This run uses the IHP SG13G2 PDK with a modified .lib file. The gates' delay, capacitance and power values were changed, so the results differ from those of the original IHP SG13G2. The other PDK files (.lef, .gds, wire RC) are unchanged.

**config.mk**
```make
export PLATFORM = ihp-sg13g2
export DESIGN_NAME = dynamic_branch_predictor
export DESIGN_NICKNAME = d
export VERILOG_FILES = /design/src/rtl/branch_pkg.sv /design/src/rtl/bp_table.sv /design/src/rtl/dynamic_branch_predictor.sv
export SDC_FILE = /design/constraint.sdc
export NUM_CORES = 2
export LEC_CHECK = 0
export BUFFER_PORTS_ARGS = -buffer_cell sg13g2_buf_2
export CORE_UTILIZATION = 56
export DETAILED_ROUTE_END_ITERATION = 8
export LIB_FILES = /design/modified/sg13g2_stdcell_typ_1p20V_25C.lib
export PLACE_DENSITY = 0.8
export SLEW_MARGIN = 25
export SYNTH_ARGS = -nofsm -noshare
export SYNTH_HDL_FRONTEND = slang
export SYNTH_HIERARCHICAL = 1
export SYNTH_SLANG_ARGS = --single-unit
```
**constraint.sdc**
```tcl
create_clock -name clk -period 2.3 [get_ports clk]
set_input_delay 0.115 -clock clk [delete_from_list [all_inputs] [get_ports clk]]
set_output_delay 0.115 -clock clk [all_outputs]
set_load 0.005 [all_outputs]
```
**src/rtl/branch_pkg.sv**
```systemverilog
// Shared encodings for the dynamic branch predictor: opcodes, PC mux selects,
// counter reference points and the table sequencing states.
package branch_pkg;

    localparam logic [4:0] OP_BRANCH = 5'b11000;
    localparam logic [4:0] OP_JAL    = 5'b11011;
    localparam logic [4:0] OP_JALR   = 5'b11001;

    localparam logic [2:0] PCMUX_PC4      = 3'd0;
    localparam logic [2:0] PCMUX_JAL      = 3'd3;
    localparam logic [2:0] PCMUX_JALR     = 3'd4;
    localparam logic [2:0] PCMUX_BR_TAKEN = 3'd5;
    localparam logic [2:0] PCMUX_PRED     = 3'd6;
    localparam logic [2:0] PCMUX_BR_NOT   = 3'd7;

    localparam logic [0:0] ST_INIT = 1'b0;
    localparam logic [0:0] ST_RUN  = 1'b1;

    function automatic int cnt_weak_nt(input int bits);
        return (1 << (bits - 1)) - 1;
    endfunction

    function automatic int cnt_weak_t(input int bits);
        return 1 << (bits - 1);
    endfunction

    function automatic int cnt_strong_t(input int bits);
        return (1 << bits) - 1;
    endfunction

endpackage

```
**src/rtl/bp_table.sv**
```systemverilog
// Predictor storage: counter/valid/tag/target per index, swept clear after reset,
// two combinational read ports (fetch and execute) and one synchronous write port.
//
// state   | meaning
// --------+-----------------------------------------------------------
// ST_INIT | clearing one entry per cycle, lookups and writes disabled
// ST_RUN  | table live, ready=1
module bp_table
    import branch_pkg::*;
#(
    parameter int XLEN       = 32,
    parameter int INDEX_BITS = 6,
    parameter int CNT_BITS   = 2,
    parameter int TAG_BITS   = 8
) (
    input  logic                  clk,
    input  logic                  rst_n,
    output logic                  ready,
    input  logic [INDEX_BITS-1:0] rd_idx_f,
    output logic [CNT_BITS-1:0]   rd_cnt_f,
    output logic                  rd_valid_f,
    output logic [TAG_BITS-1:0]   rd_tag_f,
    output logic [XLEN-1:0]       rd_target_f,
    input  logic [INDEX_BITS-1:0] rd_idx_e,
    output logic [CNT_BITS-1:0]   rd_cnt_e,
    output logic                  rd_valid_e,
    output logic [TAG_BITS-1:0]   rd_tag_e,
    input  logic                  wr_en,
    input  logic                  wr_btb,
    input  logic [INDEX_BITS-1:0] wr_idx,
    input  logic [CNT_BITS-1:0]   wr_cnt,
    input  logic [TAG_BITS-1:0]   wr_tag,
    input  logic [XLEN-1:0]       wr_target
);

    localparam int ENTRIES = 1 << INDEX_BITS;
    localparam logic [CNT_BITS-1:0] CNT_INIT = CNT_BITS'(cnt_weak_nt(CNT_BITS));

    logic [CNT_BITS-1:0]   cnt_q    [ENTRIES];
    logic                  valid_q  [ENTRIES];
    logic [TAG_BITS-1:0]   tag_q    [ENTRIES];
    logic [XLEN-1:0]       target_q [ENTRIES];
    logic [0:0]            state;
    logic [INDEX_BITS-1:0] init_idx;

    assign ready = (state == ST_RUN);

    assign rd_cnt_f    = cnt_q[rd_idx_f];
    assign rd_valid_f  = valid_q[rd_idx_f];
    assign rd_tag_f    = tag_q[rd_idx_f];
    assign rd_target_f = target_q[rd_idx_f];
    assign rd_cnt_e    = cnt_q[rd_idx_e];
    assign rd_valid_e  = valid_q[rd_idx_e];
    assign rd_tag_e    = tag_q[rd_idx_e];

    // Tag and target are cleared too so compares never see uninitialised data.
    always_ff @(posedge clk) begin
        if (!rst_n) begin
            state    <= ST_INIT;
            init_idx <= '0;
        end else if (state == ST_INIT) begin
            cnt_q[init_idx]    <= CNT_INIT;
            valid_q[init_idx]  <= 1'b0;
            tag_q[init_idx]    <= '0;
            target_q[init_idx] <= '0;
            init_idx           <= init_idx + 1'b1;
            if (init_idx == '1)
                state <= ST_RUN;
        end else if (wr_en) begin
            cnt_q[wr_idx] <= wr_cnt;
            if (wr_btb) begin
                valid_q[wr_idx]  <= 1'b1;
                tag_q[wr_idx]    <= wr_tag;
                target_q[wr_idx] <= wr_target;
            end
        end
    end

endmodule

```
**src/rtl/dynamic_branch_predictor.sv**
```systemverilog
// Fetch-stage branch prediction with execute-stage resolution: PC mux priority,
// table training and saturating branch/mispredict statistics.
module dynamic_branch_predictor
    import branch_pkg::*;
#(
    parameter int XLEN       = 32,
    parameter int INDEX_BITS = 6,
    parameter int CNT_BITS   = 2,
    parameter int TAG_BITS   = 8,
    parameter int STAT_BITS  = 32
) (
    input  logic                 clk,
    input  logic                 rst_n,
    input  logic [XLEN-1:0]      pcF,
    input  logic [XLEN-1:0]      instF,
    input  logic                 killF,
    input  logic [XLEN-1:0]      instD,
    input  logic                 killD,
    input  logic                 pcmux_sel_F,
    input  logic [XLEN-1:0]      pcE,
    input  logic [XLEN-1:0]      instE,
    input  logic                 killE,
    input  logic                 takenE,
    input  logic [XLEN-1:0]      targetE,
    input  logic                 predtakenE,
    output logic                 predict_taken,
    output logic [XLEN-1:0]      predict_target,
    output logic [2:0]           pcmux_sel_out,
    output logic                 predict_fail,
    output logic                 ready,
    output logic [STAT_BITS-1:0] stat_branches,
    output logic [STAT_BITS-1:0] stat_mispredicts
);

    localparam int TAG_LO = INDEX_BITS + 2;
    localparam int TAG_HI = INDEX_BITS + TAG_BITS + 1;
    localparam logic [CNT_BITS-1:0] CNT_WEAK_NT = CNT_BITS'(cnt_weak_nt(CNT_BITS));
    localparam logic [CNT_BITS-1:0] CNT_WEAK_T  = CNT_BITS'(cnt_weak_t(CNT_BITS));
    localparam logic [CNT_BITS-1:0] CNT_MAX     = CNT_BITS'(cnt_strong_t(CNT_BITS));

    logic [INDEX_BITS-1:0] idx_f, idx_e;
    logic [TAG_BITS-1:0]   tag_f, tag_e;
    logic [CNT_BITS-1:0]   rd_cnt_f, rd_cnt_e, cnt_next;
    logic                  rd_valid_f, rd_valid_e;
    logic [TAG_BITS-1:0]   rd_tag_f, rd_tag_e;
    logic [XLEN-1:0]       rd_target_f;
    logic                  is_b_f, is_jal_f, is_jalr_f, is_jalr_d, is_b_e;
    logic                  hit_f, hit_e, resolve_e;
    logic                  unused_ok;

    assign idx_f = pcF[INDEX_BITS+1:2];
    assign tag_f = pcF[TAG_HI:TAG_LO];
    assign idx_e = pcE[INDEX_BITS+1:2];
    assign tag_e = pcE[TAG_HI:TAG_LO];

    assign is_b_f    = (instF[6:2] == OP_BRANCH);
    assign is_jal_f  = (instF[6:2] == OP_JAL);
    assign is_jalr_f = (instF[6:2] == OP_JALR);
    assign is_jalr_d = (instD[6:2] == OP_JALR);
    assign is_b_e    = (instE[6:2] == OP_BRANCH);

    assign unused_ok = ^{instF[XLEN-1:7], instF[1:0], instD[XLEN-1:7], instD[1:0],
                         instE[XLEN-1:7], instE[1:0], pcF[XLEN-1:TAG_HI+1], pcF[1:0],
                         pcE[XLEN-1:TAG_HI+1], pcE[1:0]};

    bp_table #(
        .XLEN       (XLEN),
        .INDEX_BITS (INDEX_BITS),
        .CNT_BITS   (CNT_BITS),
        .TAG_BITS   (TAG_BITS)
    ) u_table (
        .clk         (clk),
        .rst_n       (rst_n),
        .ready       (ready),
        .rd_idx_f    (idx_f),
        .rd_cnt_f    (rd_cnt_f),
        .rd_valid_f  (rd_valid_f),
        .rd_tag_f    (rd_tag_f),
        .rd_target_f (rd_target_f),
        .rd_idx_e    (idx_e),
        .rd_cnt_e    (rd_cnt_e),
        .rd_valid_e  (rd_valid_e),
        .rd_tag_e    (rd_tag_e),
        .wr_en       (resolve_e),
        .wr_btb      (resolve_e & takenE),
        .wr_idx      (idx_e),
        .wr_cnt      (cnt_next),
        .wr_tag      (tag_e),
        .wr_target   (targetE)
    );

    assign hit_f          = rd_valid_f & (rd_tag_f == tag_f);
    assign predict_taken  = ready & hit_f & rd_cnt_f[CNT_BITS-1] & is_b_f & !killF;
    assign predict_target = ready ? rd_target_f : '0;

    assign resolve_e    = ready & !killE & is_b_e;
    assign predict_fail = resolve_e & (takenE != predtakenE);

    always_comb begin
        pcmux_sel_out = PCMUX_PC4;
        if (!ready) begin
            if (is_b_f)
                pcmux_sel_out = PCMUX_PC4;
            else if (is_jal_f)
                pcmux_sel_out = PCMUX_JAL;
            else
                pcmux_sel_out = {2'b00, pcmux_sel_F};
        end else if (predict_fail) begin
            pcmux_sel_out = takenE ? PCMUX_BR_TAKEN : PCMUX_BR_NOT;
        end else if (!killD && is_jalr_d) begin
            pcmux_sel_out = PCMUX_JALR;
        end else if (!killF) begin
            if (is_b_f)
                pcmux_sel_out = predict_taken ? PCMUX_PRED : PCMUX_PC4;
            else if (is_jal_f)
                pcmux_sel_out = PCMUX_JAL;
            else if (is_jalr_f)
                pcmux_sel_out = PCMUX_PC4;
            else
                pcmux_sel_out = {2'b00, pcmux_sel_F};
        end
    end

    // An entry owned by another branch restarts from the weak state rather than stepping.
    assign hit_e = rd_valid_e & (rd_tag_e == tag_e);

    always_comb begin
        cnt_next = rd_cnt_e;
        if (!hit_e)
            cnt_next = takenE ? CNT_WEAK_T : CNT_WEAK_NT;
        else if (takenE)
            cnt_next = (rd_cnt_e == CNT_MAX) ? rd_cnt_e : rd_cnt_e + 1'b1;
        else
            cnt_next = (rd_cnt_e == '0) ? rd_cnt_e : rd_cnt_e - 1'b1;
    end

    always_ff @(posedge clk) begin
        if (!rst_n) begin
            stat_branches    <= '0;
            stat_mispredicts <= '0;
        end else begin
            if (resolve_e && stat_branches != '1)
                stat_branches <= stat_branches + 1'b1;
            if (predict_fail && stat_mispredicts != '1)
                stat_mispredicts <= stat_mispredicts + 1'b1;
        end
    end

endmodule

```
**ihp-sg13g2_excerpts/config.mk**
```make
# From ihp-sg13g2/config.mk (excerpt)
# A value set with ?= is a default, which the design's own settings replace.
export DONT_USE_CELLS += \
sg13g2_lgcp_1 \
sg13g2_sighold \
sg13g2_slgcp_1 \
sg13g2_dfrbp_2
export IO_PLACER_V ?= Metal2
export IO_PLACER_H ?= Metal3
export MIN_ROUTING_LAYER    ?= Metal2
export MAX_ROUTING_LAYER    ?= Metal5
```
**ihp-sg13g2_excerpts/tech.lef**
```lef
# From ihp-sg13g2/lef/sg13g2_tech.lef (excerpt)
LAYER Metal1
  TYPE ROUTING ;
  DIRECTION HORIZONTAL ;
  PITCH 0.42 ;
  WIDTH 0.16 ;
END Metal1
LAYER Metal2
  TYPE ROUTING ;
  DIRECTION VERTICAL ;
  PITCH 0.48 ;
  WIDTH 0.20 ;
END Metal2
LAYER Metal3
  TYPE ROUTING ;
  DIRECTION HORIZONTAL ;
  PITCH 0.42 ;
  WIDTH 0.20 ;
END Metal3
LAYER Metal4
  TYPE ROUTING ;
  DIRECTION VERTICAL ;
  PITCH 0.48 ;
  WIDTH 0.20 ;
END Metal4
LAYER Metal5
  TYPE ROUTING ;
  DIRECTION HORIZONTAL ;
  PITCH 0.42 ;
  WIDTH 0.20 ;
END Metal5
# From ihp-sg13g2/lef/sg13g2_stdcell.lef (excerpt)
SITE CoreSite
  CLASS CORE ;
  SIZE 0.48 BY 3.78 ;
END CoreSite
```
**ihp-sg13g2_excerpts/setRC.tcl**
```tcl
# From ihp-sg13g2/setRC.tcl (excerpt)
# kohm/um and pF/um, for estimates until the routed wires are extracted.
set_layer_rc -layer Metal2 -resistance 2.53519E-03 -capacitance 1.69121E-04
set_layer_rc -layer Metal3 -resistance 1.54329E-03 -capacitance 1.82832E-04
set_layer_rc -layer Metal4 -resistance 6.31424E-04 -capacitance 1.66454E-04
set_layer_rc -layer Metal5 -resistance 6.84051E-04 -capacitance 8.57431E-05
set_wire_rc -signal -resistance 2.07259E-03 -capacitance 1.73072E-04
set_wire_rc -clock -resistance 2.48603E-03 -capacitance 1.44812E-04
```
**ihp-sg13g2_excerpts/modified/cells.lib**
```liberty
/* Modified .lib (not the original IHP SG13G2 values) */
/* An excerpt, not the whole library; the values are the modified ones that the flow read. It holds,
   for a selection of cell families, the type with the most total area after synthesis. It also
   covers part of the worst setup path after synthesis. Delay tables are given for some arcs of that
   path, cut to the rows and columns near its slews and loads. Of an arc's conditions, only those
   that set its delay on the path are kept. Further tables are examples, with their first few index
   points only. Other cells, attributes and tables are omitted. */
/* /design/modified/sg13g2_stdcell_typ_1p20V_25C.lib (modified) */
library (sg13g2_stdcell_typ_1p20V_25C) {
  delay_model : table_lookup;
  capacitive_load_unit (1,pf);
  leakage_power_unit : "1pW";
  time_unit : "1ns";
  voltage_unit : "1V";
  nom_voltage : 1.2;
  power_lut_template (POWER_7x7ds1) {
    variable_1 : input_transition_time;
    variable_2 : total_output_net_capacitance;
  }
  lu_table_template (TIMING_DELAY_7x7ds1) {
    variable_1 : input_net_transition;
    variable_2 : total_output_net_capacitance;
  }
  power_lut_template (passive_POWER_7x1ds1) {
    variable_1 : input_transition_time;
  }
  cell (sg13g2_a21oi_1) {
    area : 9.072;
    cell_leakage_power : 147.675;
    pin (Y) {
      direction : "output";
      function : "!((A1*A2)+B1)";
      max_capacitance : 0.3;
      timing () {
        related_pin : "A1";
        timing_sense : negative_unate;
        timing_type : combinational;
        cell_rise (TIMING_DELAY_7x7ds1) {
          index_1 ("0.0186, 0.0966");
          index_2 ("0.001, 0.0234");
          values ( \
            "0.0375282, 0.142962", \
            "0.0581182, 0.16893" \
          );
        }
      }
    }
    pin (A1) {
      direction : "input";
      capacitance : 0.00367698;
    }
    pin (A2) {
      direction : "input";
      capacitance : 0.00372038;
    }
    pin (B1) {
      direction : "input";
      capacitance : 0.00351151;
    }
  }
  cell (sg13g2_and2_1) {
    area : 9.072;
    cell_leakage_power : 173.389;
    pin (X) {
      direction : "output";
      function : "(A*B)";
      max_capacitance : 0.3;
    }
    pin (A) {
      direction : "input";
      capacitance : 0.00322905;
    }
    pin (B) {
      direction : "input";
      capacitance : 0.00322087;
    }
  }
  cell (sg13g2_and4_1) {
    area : 14.5152;
    pin (X) {
      direction : "output";
      function : "(A*B*C*D)";
      max_capacitance : 0.3;
      timing () {
        related_pin : "D";
        timing_sense : positive_unate;
        timing_type : combinational;
        cell_rise (TIMING_DELAY_7x7ds1) {
          index_1 ("0.0966, 0.174");
          index_2 ("0.001, 0.0234");
          values ( \
            "0.147505, 0.220746", \
            "0.165569, 0.239731" \
          );
        }
      }
    }
    pin (A) {
      direction : "input";
      capacitance : 0.00300961;
    }
    pin (B) {
      direction : "input";
      capacitance : 0.00316965;
    }
    pin (C) {
      direction : "input";
      capacitance : 0.00316381;
    }
    pin (D) {
      direction : "input";
      capacitance : 0.00317392;
    }
  }
  cell (sg13g2_buf_2) {
    area : 9.072;
    pin (X) {
      direction : "output";
      function : "A";
      max_capacitance : 0.6;
      timing () {
        related_pin : "A";
        timing_sense : positive_unate;
        timing_type : combinational;
        cell_rise (TIMING_DELAY_7x7ds1) {
          index_1 ("0.0186, 0.0966");
          index_2 ("0.001, 0.0468, 0.078, 0.1296");
          values ( \
            "0.0499008, 0.11232, 0.151271, 0.215307", \
            "0.0832225, 0.146603, 0.185512, 0.249503" \
          );
        }
      }
    }
    pin (A) {
      direction : "input";
      capacitance : 0.00330027;
    }
  }
  cell (sg13g2_buf_8) {
    area : 23.5872;
    cell_leakage_power : 838.155;
    pin (X) {
      direction : "output";
      function : "A";
      max_capacitance : 2.4;
    }
    pin (A) {
      direction : "input";
      capacitance : 0.0107929;
    }
  }
  cell (sg13g2_dfrbpq_1) {
    area : 48.9888;
    cell_leakage_power : 760.669;
    pin (Q) {
      direction : "output";
      function : "IQ";
      max_capacitance : 0.3;
      timing () {
        related_pin : "CLK";
        timing_sense : non_unate;
        timing_type : rising_edge;
        cell_rise (TIMING_DELAY_7x7ds1) {
          index_1 ("0.0186, 0.0966");
          index_2 ("0.001, 0.0234, 0.039");
          values ( \
            "0.12036, 0.170598, 0.203951", \
            "0.14929, 0.199971, 0.233413" \
          );
        }
      }
    }
    pin (CLK) {
      direction : "input";
      capacitance : 0.00335131;
      internal_power () {
        rise_power (passive_POWER_7x1ds1) {
          index_1 ("0.0186, 0.0966, 0.174");
          values ( \
            "0.0112677, 0.0108737, 0.0109006" \
          );
        }
      }
    }
    pin (D) {
      direction : "input";
      capacitance : 0.00171774;
    }
    pin (RESET_B) {
      direction : "input";
      capacitance : 0.00615486;
    }
    ff (IQ,IQN) {
      clear : "RESET_B'";
      clocked_on : "CLK";
      next_state : "D";
    }
  }
  cell (sg13g2_inv_1) {
    area : 5.4432;
    cell_leakage_power : 82.5342;
    pin (Y) {
      direction : "output";
      function : "!(A)";
      max_capacitance : 0.3;
      timing () {
        related_pin : "A";
        timing_sense : negative_unate;
        timing_type : combinational;
        cell_rise (TIMING_DELAY_7x7ds1) {
          index_1 ("0.0186, 0.0966");
          index_2 ("0.001, 0.0234, 0.039");
          values ( \
            "0.0197421, 0.081501, 0.123012", \
            "0.0382401, 0.122284, 0.165448" \
          );
        }
      }
    }
    pin (A) {
      direction : "input";
      capacitance : 0.00272408;
    }
  }
  cell (sg13g2_mux2_1) {
    area : 18.144;
    pin (X) {
      direction : "output";
      function : "(!S*A0)+(S*A1)";
      max_capacitance : 0.3;
      timing () {
        related_pin : "A1";
        timing_sense : positive_unate;
        timing_type : combinational;
        cell_fall (TIMING_DELAY_7x7ds1) {
          index_1 ("0.0186, 0.0966");
          index_2 ("0.001, 0.0234");
          values ( \
            "0.101843, 0.180356", \
            "0.135109, 0.214659" \
          );
        }
      }
    }
    pin (A0) {
      direction : "input";
      capacitance : 0.00283616;
    }
    pin (A1) {
      direction : "input";
      capacitance : 0.0029423;
    }
    pin (S) {
      direction : "input";
      capacitance : 0.00515132;
    }
  }
  cell (sg13g2_mux4_1) {
    area : 38.1024;
    cell_leakage_power : 395.229;
    pin (X) {
      direction : "output";
      function : "(A0*(!S0*!S1))+(A1*(S0*!S1))+(A2*(!S0*S1))+(A3*(S0*S1))";
      max_capacitance : 0.3;
      internal_power () {
        related_pin : "S1";
        rise_power (POWER_7x7ds1) {
          index_1 ("0.0186, 0.0966, 0.174");
          index_2 ("0.001, 0.0234");
          values ( \
            "0.0113778, 0.0118356", \
            "0.0118267, 0.0123812", \
            "0.0122428, 0.0126622" \
          );
        }
      }
    }
    pin (A0) {
      direction : "input";
      capacitance : 0.00283805;
    }
    pin (A1) {
      direction : "input";
      capacitance : 0.00281493;
    }
    pin (A2) {
      direction : "input";
      capacitance : 0.00283667;
    }
    pin (A3) {
      direction : "input";
      capacitance : 0.00289967;
    }
    pin (S0) {
      direction : "input";
      capacitance : 0.00841376;
    }
    pin (S1) {
      direction : "input";
      capacitance : 0.00511841;
    }
  }
  cell (sg13g2_nand2_1) {
    area : 7.2576;
    cell_leakage_power : 78.8082;
    pin (Y) {
      direction : "output";
      function : "!(A*B)";
      max_capacitance : 0.3;
    }
    pin (A) {
      direction : "input";
      capacitance : 0.00346312;
    }
    pin (B) {
      direction : "input";
      capacitance : 0.00357374;
    }
  }
  cell (sg13g2_nand3_1) {
    area : 9.072;
    pin (Y) {
      direction : "output";
      function : "!(A*B*C)";
      max_capacitance : 0.3;
      timing () {
        related_pin : "B";
        timing_sense : negative_unate;
        timing_type : combinational;
        cell_fall (TIMING_DELAY_7x7ds1) {
          index_1 ("0.0186, 0.0966");
          index_2 ("0.001, 0.0234");
          values ( \
            "0.0559805, 0.198075", \
            "0.0832659, 0.234218" \
          );
        }
      }
    }
    pin (A) {
      direction : "input";
      capacitance : 0.00345572;
    }
    pin (B) {
      direction : "input";
      capacitance : 0.00361139;
    }
    pin (C) {
      direction : "input";
      capacitance : 0.003575;
    }
  }
  cell (sg13g2_nor2_1) {
    area : 7.2576;
    cell_leakage_power : 60.5342;
    pin (Y) {
      direction : "output";
      function : "!(A+B)";
      max_capacitance : 0.3;
    }
    pin (A) {
      direction : "input";
      capacitance : 0.003588;
    }
    pin (B) {
      direction : "input";
      capacitance : 0.00344449;
    }
  }
  cell (sg13g2_nor4_1) {
    area : 10.8864;
    pin (Y) {
      direction : "output";
      function : "!(A+B+C+D)";
      max_capacitance : 0.3;
      timing () {
        related_pin : "B";
        timing_sense : negative_unate;
        timing_type : combinational;
        cell_rise (TIMING_DELAY_7x7ds1) {
          index_1 ("0.0186, 0.0966, 0.174");
          index_2 ("0.001, 0.0234");
          values ( \
            "0.102095, 0.347591", \
            "0.125152, 0.371778", \
            "0.140571, 0.391102" \
          );
        }
      }
    }
    pin (A) {
      direction : "input";
      capacitance : 0.00352436;
    }
    pin (B) {
      direction : "input";
      capacitance : 0.00354354;
    }
    pin (C) {
      direction : "input";
      capacitance : 0.00350735;
    }
    pin (D) {
      direction : "input";
      capacitance : 0.00334246;
    }
  }
  cell (sg13g2_o21ai_1) {
    area : 9.072;
    cell_leakage_power : 105.111;
    pin (Y) {
      direction : "output";
      function : "!((A1+A2)*B1)";
      max_capacitance : 0.3;
      timing () {
        related_pin : "A1";
        timing_sense : negative_unate;
        timing_type : combinational;
        cell_rise (TIMING_DELAY_7x7ds1) {
          index_1 ("0.0186, 0.0966, 0.174");
          index_2 ("0.001, 0.0234");
          values ( \
            "0.0481259, 0.161011", \
            "0.0686508, 0.184343", \
            "0.0819965, 0.204311" \
          );
        }
      }
      internal_power () {
        related_pin : "B1";
        rise_power (POWER_7x7ds1) {
          index_1 ("0.0186, 0.0966, 0.174");
          index_2 ("0.001, 0.0234");
          values ( \
            "0.00205411, 0.00267701", \
            "0.00186809, 0.00239073", \
            "0.00204793, 0.00221528" \
          );
        }
      }
    }
    pin (A1) {
      direction : "input";
      capacitance : 0.00354013;
    }
    pin (A2) {
      direction : "input";
      capacitance : 0.00350763;
    }
    pin (B1) {
      direction : "input";
      capacitance : 0.00337011;
    }
  }
  cell (sg13g2_or2_1) {
    area : 9.072;
    pin (X) {
      direction : "output";
      function : "(A+B)";
      max_capacitance : 0.3;
      timing () {
        related_pin : "A";
        timing_sense : positive_unate;
        timing_type : combinational;
        cell_fall (TIMING_DELAY_7x7ds1) {
          index_1 ("0.0186, 0.0966");
          index_2 ("0.001, 0.0234");
          values ( \
            "0.0899465, 0.152655", \
            "0.118425, 0.181931" \
          );
        }
      }
    }
    pin (A) {
      direction : "input";
      capacitance : 0.00306125;
    }
    pin (B) {
      direction : "input";
      capacitance : 0.00284843;
    }
  }
  cell (sg13g2_or3_1) {
    area : 12.7008;
    cell_leakage_power : 104.854;
    pin (X) {
      direction : "output";
      function : "(A+B+C)";
      max_capacitance : 0.3;
    }
    pin (A) {
      direction : "input";
      capacitance : 0.00321685;
    }
    pin (B) {
      direction : "input";
      capacitance : 0.00313426;
    }
    pin (C) {
      direction : "input";
      capacitance : 0.00297982;
    }
  }
  cell (sg13g2_tiehi) {
    area : 7.2576;
    cell_leakage_power : 56.9048;
    pin (L_HI) {
      direction : "output";
      function : "1";
    }
  }
  cell (sg13g2_xnor2_1) {
    area : 14.5152;
    cell_leakage_power : 276.569;
    pin (Y) {
      direction : "output";
      function : "!(A^B)";
      max_capacitance : 0.3;
    }
    pin (A) {
      direction : "input";
      capacitance : 0.00607153;
    }
    pin (B) {
      direction : "input";
      capacitance : 0.00549537;
    }
  }
  cell (sg13g2_xor2_1) {
    area : 14.5152;
    pin (X) {
      direction : "output";
      function : "(A^B)";
      max_capacitance : 0.3;
      timing () {
        related_pin : "A";
        timing_sense : positive_unate;
        timing_type : combinational;
        when : "!B";
        cell_fall (TIMING_DELAY_7x7ds1) {
          index_1 ("0.0186, 0.0966, 0.174");
          index_2 ("0.001, 0.0234");
          values ( \
            "0.0543473, 0.0924978", \
            "0.0722808, 0.11106", \
            "0.0843343, 0.124188" \
          );
        }
      }
    }
    pin (A) {
      direction : "input";
      capacitance : 0.00620489;
    }
    pin (B) {
      direction : "input";
      capacitance : 0.00554646;
    }
  }
}
```
The following results are with the modified .lib, not the original.
=== Yosys cells after proc, flatten, opt, wreduce, memory -nomap -nowiden ===
Memories as Yosys holds them, arrays and structs flattened.
Index checks and enable logic that the tools add are counted.

* Register bits: 71
* RAM bits: 2752
* Bits of input ports: 200
* Output and inout bits: 102
* Logic and storage cells: 89
* Memories kept: 4

* $add $sub $neg: 5
* Eq/ne operators: 12
* Muxes and demuxes: 43
* Bitwise logic cells: 10
* Reductions and logical operators: 11

{| class="wikitable"
|+ Memory list
! name !! words !! bits a word !! read ports !! clocked after Yosys merged registers in !! write ports !! line !! source
|-
| u_table.target_q || 64 || 32 || 1 || 0 || 1 || bp_table.sv:42 || <nowiki>logic [XLEN-1:0] target_q [ENTRIES];</nowiki>
|-
| u_table.tag_q || 64 || 8 || 2 || 0 || 1 || bp_table.sv:41 || <nowiki>logic [TAG_BITS-1:0] tag_q [ENTRIES];</nowiki>
|-
| u_table.cnt_q || 64 || 2 || 2 || 0 || 1 || bp_table.sv:39 || <nowiki>logic [CNT_BITS-1:0] cnt_q [ENTRIES];</nowiki>
|-
| u_table.valid_q || 64 || 1 || 2 || 0 || 1 || bp_table.sv:40 || <nowiki>logic valid_q [ENTRIES];</nowiki>
|}

{| class="wikitable"
|+ Operators by type and width
! kind !! count
|-
| 32-bit by 1-bit adder with 32-bit output (second input constant) || 2
|-
| 32-bit 2-to-1 mux || 2
|-
| 32-bit inequality test (second input constant) || 2
|-
| 32-bit OR reduction || 1
|-
| 5-bit equality test (second input constant) || 5
|-
| 6-bit 2-to-1 mux || 4
|-
| 1-bit 2-to-1 mux || 20
|-
| 2-bit 2-to-1 mux || 10
|-
| 3-bit 2-to-1 mux || 6
|-
| 8-bit equality test || 2
|-
| 1-bit bitwise AND || 10
|-
| 8-bit 2-to-1 mux || 1
|-
| 8-bit OR reduction || 1
|-
| 6-bit by 1-bit adder with 6-bit output (second input constant) || 1
|-
| 6-bit equality test (second input constant) || 1
|-
| 1-bit logical AND || 3
|-
| 1-bit zero test || 3
|-
| 2-bit by 1-bit adder with 2-bit output (second input constant) || 1
|-
| 2-bit equality test (second input constant) || 1
|-
| 2-bit zero test || 1
|-
| 2-bit OR reduction || 1
|-
| 2-bit by 1-bit subtractor with 2-bit output (second input constant) || 1
|-
| 1-bit inequality test || 1
|-
| 1-bit OR reduction || 1
|}

=== Logic depth before layout (Yosys ltp) ===
An unclocked memory read counts as a cell.

* Depth after elaboration: 13
* Depth in mapped cells: 20
* Depth with buffers taken out: 14

=== Modules after synthesis ===
Netlist, hierarchy kept.

{| class="wikitable"
|+ Modules (own cells, without submodules)
! module !! instances !! cells each !! area each (um2) !! sequential area each (um2)
|-
| bp_table || 1 || 9928 || 245176.0 || 135160.1
|-
| dynamic_branch_predictor || 1 || 521 || 7705.7 || 3135.3
|}

=== Least setup slack after synthesis ===
No wires, ideal clock.

* Kind: input -> register
* Start: input pcE[4]
* End: memory u_table.cnt_q[10][0]
* Setup time: 0.095 ns
* Arrival: 2.201 ns
* Data required time: 2.205 ns
* Slack: 0.005 ns
* Stages: 15
* Buffers on the path: 5
* Path through: buf_2 > buf_4 > buf_2 > mux4_1 > mux4_1 > mux4_1 > xor2_1 > nor4_1 > and4_1 > nand3_1 > nor2b_1 > or2_1 > buf_2 > buf_1 > mux2_1

* Elaborated cells on any way between the ends: 15
* Classes of those cells: 2 x add/sub; 2 x eq/ne; 6 x mux; 1 x bitwise; 1 x reduce/logical; 3 x memory

{| class="wikitable"
|+ RTL lines
! item !! line !! source
|-
| start: declaration || dynamic_branch_predictor.sv:20 || <nowiki>input logic [XLEN-1:0] pcE,</nowiki>
|-
| memory 64 x 8 bit || n/a ||
|-
| via rd_tag_e[1] || dynamic_branch_predictor.sv:45 || <nowiki>logic [TAG_BITS-1:0] rd_tag_f, rd_tag_e;</nowiki>
|-
| 8-bit equality test || dynamic_branch_predictor.sv:125 || <nowiki>assign hit_e = rd_valid_e & (rd_tag_e == tag_e);</nowiki>
|-
| 1-bit bitwise AND || dynamic_branch_predictor.sv:125 ||
|-
| 2-bit 2-to-1 mux || dynamic_branch_predictor.sv:129 || <nowiki>if (!hit_e)</nowiki>
|-
| via cnt_next[0] || dynamic_branch_predictor.sv:43 || <nowiki>logic [CNT_BITS-1:0] rd_cnt_f, rd_cnt_e, cnt_next;</nowiki>
|-
| 2-bit 2-to-1 mux (no line) || n/a ||
|-
| end: declaration || bp_table.sv:39 ||
|}

The timed path passes the listed nets, and every way through them passes these cells.

=== Worst setup path after layout ===
* Start: input pcE[4]
* End: memory u_table.cnt_q[48][1]

Same word-level chain as after synthesis.

=== Use of the excerpt's cells after synthesis ===
{| class="wikitable"
|+ Cells by type
! cell !! count !! area of all instances (um2)
|-
| dfrbpq_1 || 2823 || 138295.4
|-
| mux4_1 || 985 || 37530.9
|-
| mux2_1 || 1564 || 28377.2
|-
| o21ai_1 || 1414 || 12827.8
|-
| nand2_1 || 1479 || 10734.0
|-
| buf_8 || 264 || 6227.0
|-
| buf_2 || 214 || 1941.4
|-
| a21oi_1 || 166 || 1506.0
|-
| and2_1 || 121 || 1097.7
|-
| nor2_1 || 107 || 776.6
|-
| nand3_1 || 49 || 444.5
|-
| or3_1 || 23 || 292.1
|-
| and4_1 || 18 || 261.3
|-
| inv_1 || 48 || 261.3
|-
| xnor2_1 || 14 || 203.2
|-
| or2_1 || 13 || 117.9
|-
| xor2_1 || 8 || 116.1
|-
| nor4_1 || 10 || 108.9
|-
| tiehi || 2 || 14.5
|-
| other types (18) || 1127 || 11748.0
|-
| all cells || 10449 || 252881.7
|}

=== Worst setup path after synthesis, arc by arc ===
No wires, ideal clock.

* Kind: input -> register
* Arrival at the input port: 0.1150 ns

{| class="wikitable"
|+ Arc by arc
! cell !! pins !! edge in and out !! slew at the input (ns) !! load (pF) !! cell delay (ns)
|-
| buf_2 || A -> X || rise -> rise || 0.0000 || 0.0179 || 0.0650
|-
| buf_4 || A -> X || rise -> rise || 0.0421 || 0.0936 || 0.1418
|-
| buf_2 || A -> X || rise -> rise || 0.0953 || 0.1003 || 0.2126
|-
| mux4_1 || S0 -> X || rise -> fall || 0.1889 || 0.0028 || 0.2831
|-
| mux4_1 || A1 -> X || fall -> fall || 0.0420 || 0.0029 || 0.1864
|-
| mux4_1 || A3 -> X || fall -> fall || 0.0419 || 0.0061 || 0.2093
|-
| xor2_1 || A -> X || fall -> fall || 0.0506 || 0.0036 || 0.0661
|-
| nor4_1 || B -> Y || fall -> rise || 0.0279 || 0.0032 || 0.1294
|-
| and4_1 || D -> X || rise -> rise || 0.1085 || 0.0138 || 0.1923
|-
| nand3_1 || B -> Y || rise -> fall || 0.0708 || 0.0026 || 0.0851
|-
| nor2b_1 || B_N -> Y || fall -> fall || 0.0567 || 0.0031 || 0.0739
|-
| or2_1 || A -> X || fall -> fall || 0.0230 || 0.0032 || 0.0978
|-
| buf_2 || A -> X || fall -> fall || 0.0281 || 0.0281 || 0.0907
|-
| buf_1 || A -> X || fall -> fall || 0.0490 || 0.0290 || 0.1190
|-
| mux2_1 || A1 -> X || fall -> fall || 0.0860 || 0.0017 || 0.1332
|}

* Arrival: 2.2007 ns
* Data required time: 2.2052 ns
* Slack: 0.0045 ns

The following results are with the modified .lib, not the original.
==> flow_summary.yaml <==
routing:
  antenna_left: 0
  post_drt_wl_per_cell_um: 42.8
  drt_wl_total_um: 634000
  vias: 101000
  drc: 0
  drt_pass1_iterations: 6
  viasPerCell: 6.84
  first_iter_violations: 8259
timing:
  ratio_of_final_minimum_period_to_clock_period: 1.10
  grt_setup_unrepaired: "true"
  max_freq_mhz: 395
  worst_slew_pin_slew_ns: 0.492
  worst_hold_slack_ns: 0.219
  final_critical_path_setup_slack_ns: -0.230
  slew_viol_final: 0
  fanout_violations: 3
  maxSlewHeadroom: 0.804
  final_hold_viol_count: 0
  setup_clock_skew_after_layout_ns: 0.0145
  final-setup-viol-count: 129
  finalSetupTns_ns: -24.06
  period_minus_slack_ns: 2.53
clocking:
  cts_root_buf: "buf_16"
  cts.sinks: 2823
  cts_buffer_depth: 4
  clk_latency_ns: 0.45
  tritoncts: "built"
  htree_num_levels: 6
  tritoncts_buffer_count: 434
  clock_pin_slew_worst_setup_and_hold_paths_ns: 0.02
finish:
  finalInstanceArea_um2: 307000
  area_delta_synth_final_pct: 21.9
  layout.nets: 15000
  register_area_um2: 138000
  fraction_of_layout_cells_with_a_size_suffix_above_1: 0.138
  fill_cells: 17900
  multi_input_comb_area_um2: 98100
worst_setup_path:
  timing.critical_path.fanout_max: 8
  cp_data_arrival_time_ns: 2.89
  crit_slowest_cell: "mux4_1"
  worst_path_dominant_cell_family: "buffers and inverters"
  critical-path-max-stage-delay_ns: 0.34
  worst-path-buf-inv: 8
  critical_path_required_ns: 2.66
  worst-setup-path-type: "in -> reg"
  endpoint_class_of_the_critical_path: "register"
  worst_setup_path_start_kind: "primary input"
  crit_path_cell_trace: "buf_2 -> buf_2 -> buf_1 -> mux4_1 -> mux2_1 -> o21ai_1 -> a21oi_1 -> o21ai_1 -> o21ai_1 -> xor2_1 -> nor3_1 -> buf_2 -> and4_2 -> nand3_1 -> nand3_1 -> inv_1 -> nor2_2 -> buf_8 -> buf_16 -> buf_16 -> mux2_1"
status:
  failing_checks: "max-fanout violations, negative setup slack"
  outcome: "finished, violations left"
global_routing:
  grt-ovfl-total: 0
  total_global_routing_track_utilization: 0.156
  pin_count_of_the_biggest_net_entering_global_routing: 17
  number_of_antenna_violations_at_the_first_check_in_global_routing: 8
  grt_first_pass_wirelength_um: 893000
  grt_pass1_vias: 100000
logic_synthesis:
  yosys_warnings: 4
  synth.cell_area_um2: 252000
  postSynthAreaPerCell_um2: 24.2
  synthesis.instances: 10400
power:
  ir_drop_v: 0.0241
  leak_pwr_nw: 12100
  design_power_total_mw: 135
  power_density_nw_per_um2: 439
floorplanning:
  initial_core_utilization: 0.562
  num_io_pins: 302
  row_count: 177
  tap-cell-count: 0
  dieWidth_um: 706
  dieHeight_um: 706
  core_area_um2: 449000
  design.die.area_um2: 498000
place:
  placed_instance_area_um2: 284000
  globalplace.congestion: 0.546
  dp.final_hpwl_um: 471000
  io_buffer_count: 184
flow_run:
  maxcap_viol_count: 0
min_path:
  hold_class: "in -> reg"
-- final timing paths --
kind,start,end,slack [ns],depth (start not counted)
worst min register to register,u_table/target_q[5][25]$_DFFE_PP_,u_table/target_q[5][25]$_DFFE_PP_,0.22,2
worst max-delay path,pcE[4],u_table/cnt_q[48][1]$_DFFE_PP_,-0.23,21
worst max register to register,u_table/tag_q[35][2]$_DFFE_PP_,u_table/cnt_q[48][1]$_DFFE_PP_,-0.20,17
worst min-delay path,takenE,stat_mispredicts[14]$_SDFFE_PN0P_,0.22,6
-- cells in the final DEF (no fill, tap or decap), types with 22 or more instances in the layout --
cell type and instances:
buf_2 661, nand3_1 49, buf_8 428, nand4_1 24, nand2_2 39, a22oi_1 100, and2_1 119, mux4_1 967
inv_1 48, nor2b_1 71, buf_4 323, dfrbpq_1 2805, mux2_1 1558, or3_1 23, tiehi 2823, buf_1 790
a21oi_1 154, dlygate4sd3_1 47, nand2b_1 42, a221oi_1 22, o21ai_1 1414, nand2_1 1475, nor3_1 39, nor2_1 104
buf_16 503, nor2_2 37
-- registers in the layout (all words and copies together), names as in the netlist --
| signal | flops |
|---|---|
| stat_mispredicts | 32 |
| u_table/ready | 1 |
| u_table/valid_q | 64 |
| u_table/init_idx | 6 |
| u_table/tag_q | 512 |
| stat_branches | 32 |
| u_table/target_q | 2048 |
| u_table/cnt_q | 128 |
-- metrics by stage --
stage / instances / util / setup WS, ns
after floorplan: 13200 / - / 0.00451
after global placement: 14300 / 0.634 / -0.824
after detailed placement: 14300 / 0.634 / -0.827
after CTS: 14800 / 0.684 / -0.112
after global routing: 14800 / 0.685 / -0.361
final: 14800 / 0.685 / -0.230
-- cell type report --
cell class | instances | share of cell area
Timing Repair Buffer | 2286 | 0.0943
Sequential cell | 2823 | 0.450
Clock buffer | 466 | 0.0687
Tie cell | 2823 | 0.0667
Multi-Input combinational cell | 6356 | 0.319
Antenna cell | 8 | 0.000142
Inverter | 49 | 0.000874
-- timing repair --
item                                    CTS  global route
endpoints found under the hold margin  1644             0
setup endpoints to repair               322          1411
pin swaps                                14            26
setup buffers                            14            19
resized for setup                        79            54
hold buffers                             47             0
-- tightest hold or removal path, stage by stage --
cell     delay [ns]
buf_2          0.11
xnor2_1        0.09
or4_1          0.13
nor4_1         0.08
a21oi_1        0.07
nor2_1         0.04
-- power breakdown --
part / internal [mW] / switching, mW / total [mW]
Sequential: 67.9 / 0.0230 / 68.0
Combinational: 3.53 / 2.27 / 5.80
Clock: 43.6 / 17.7 / 61.3
-- metal layers --
layer / up-vias / track usage / wire length [um] / share of wire
Metal3: 5003 / 0.249 / 278000 / 0.44
Metal2: 49400 / 0.367 / 306000 / 0.48
Metal1: 46900 / - / - / -
Metal5: - / 0.00111 / 1850 / 0.0029
Metal4: 110 / 0.0194 / 47900 / 0.076
Note: power is estimated with default switching activity, not from simulation.
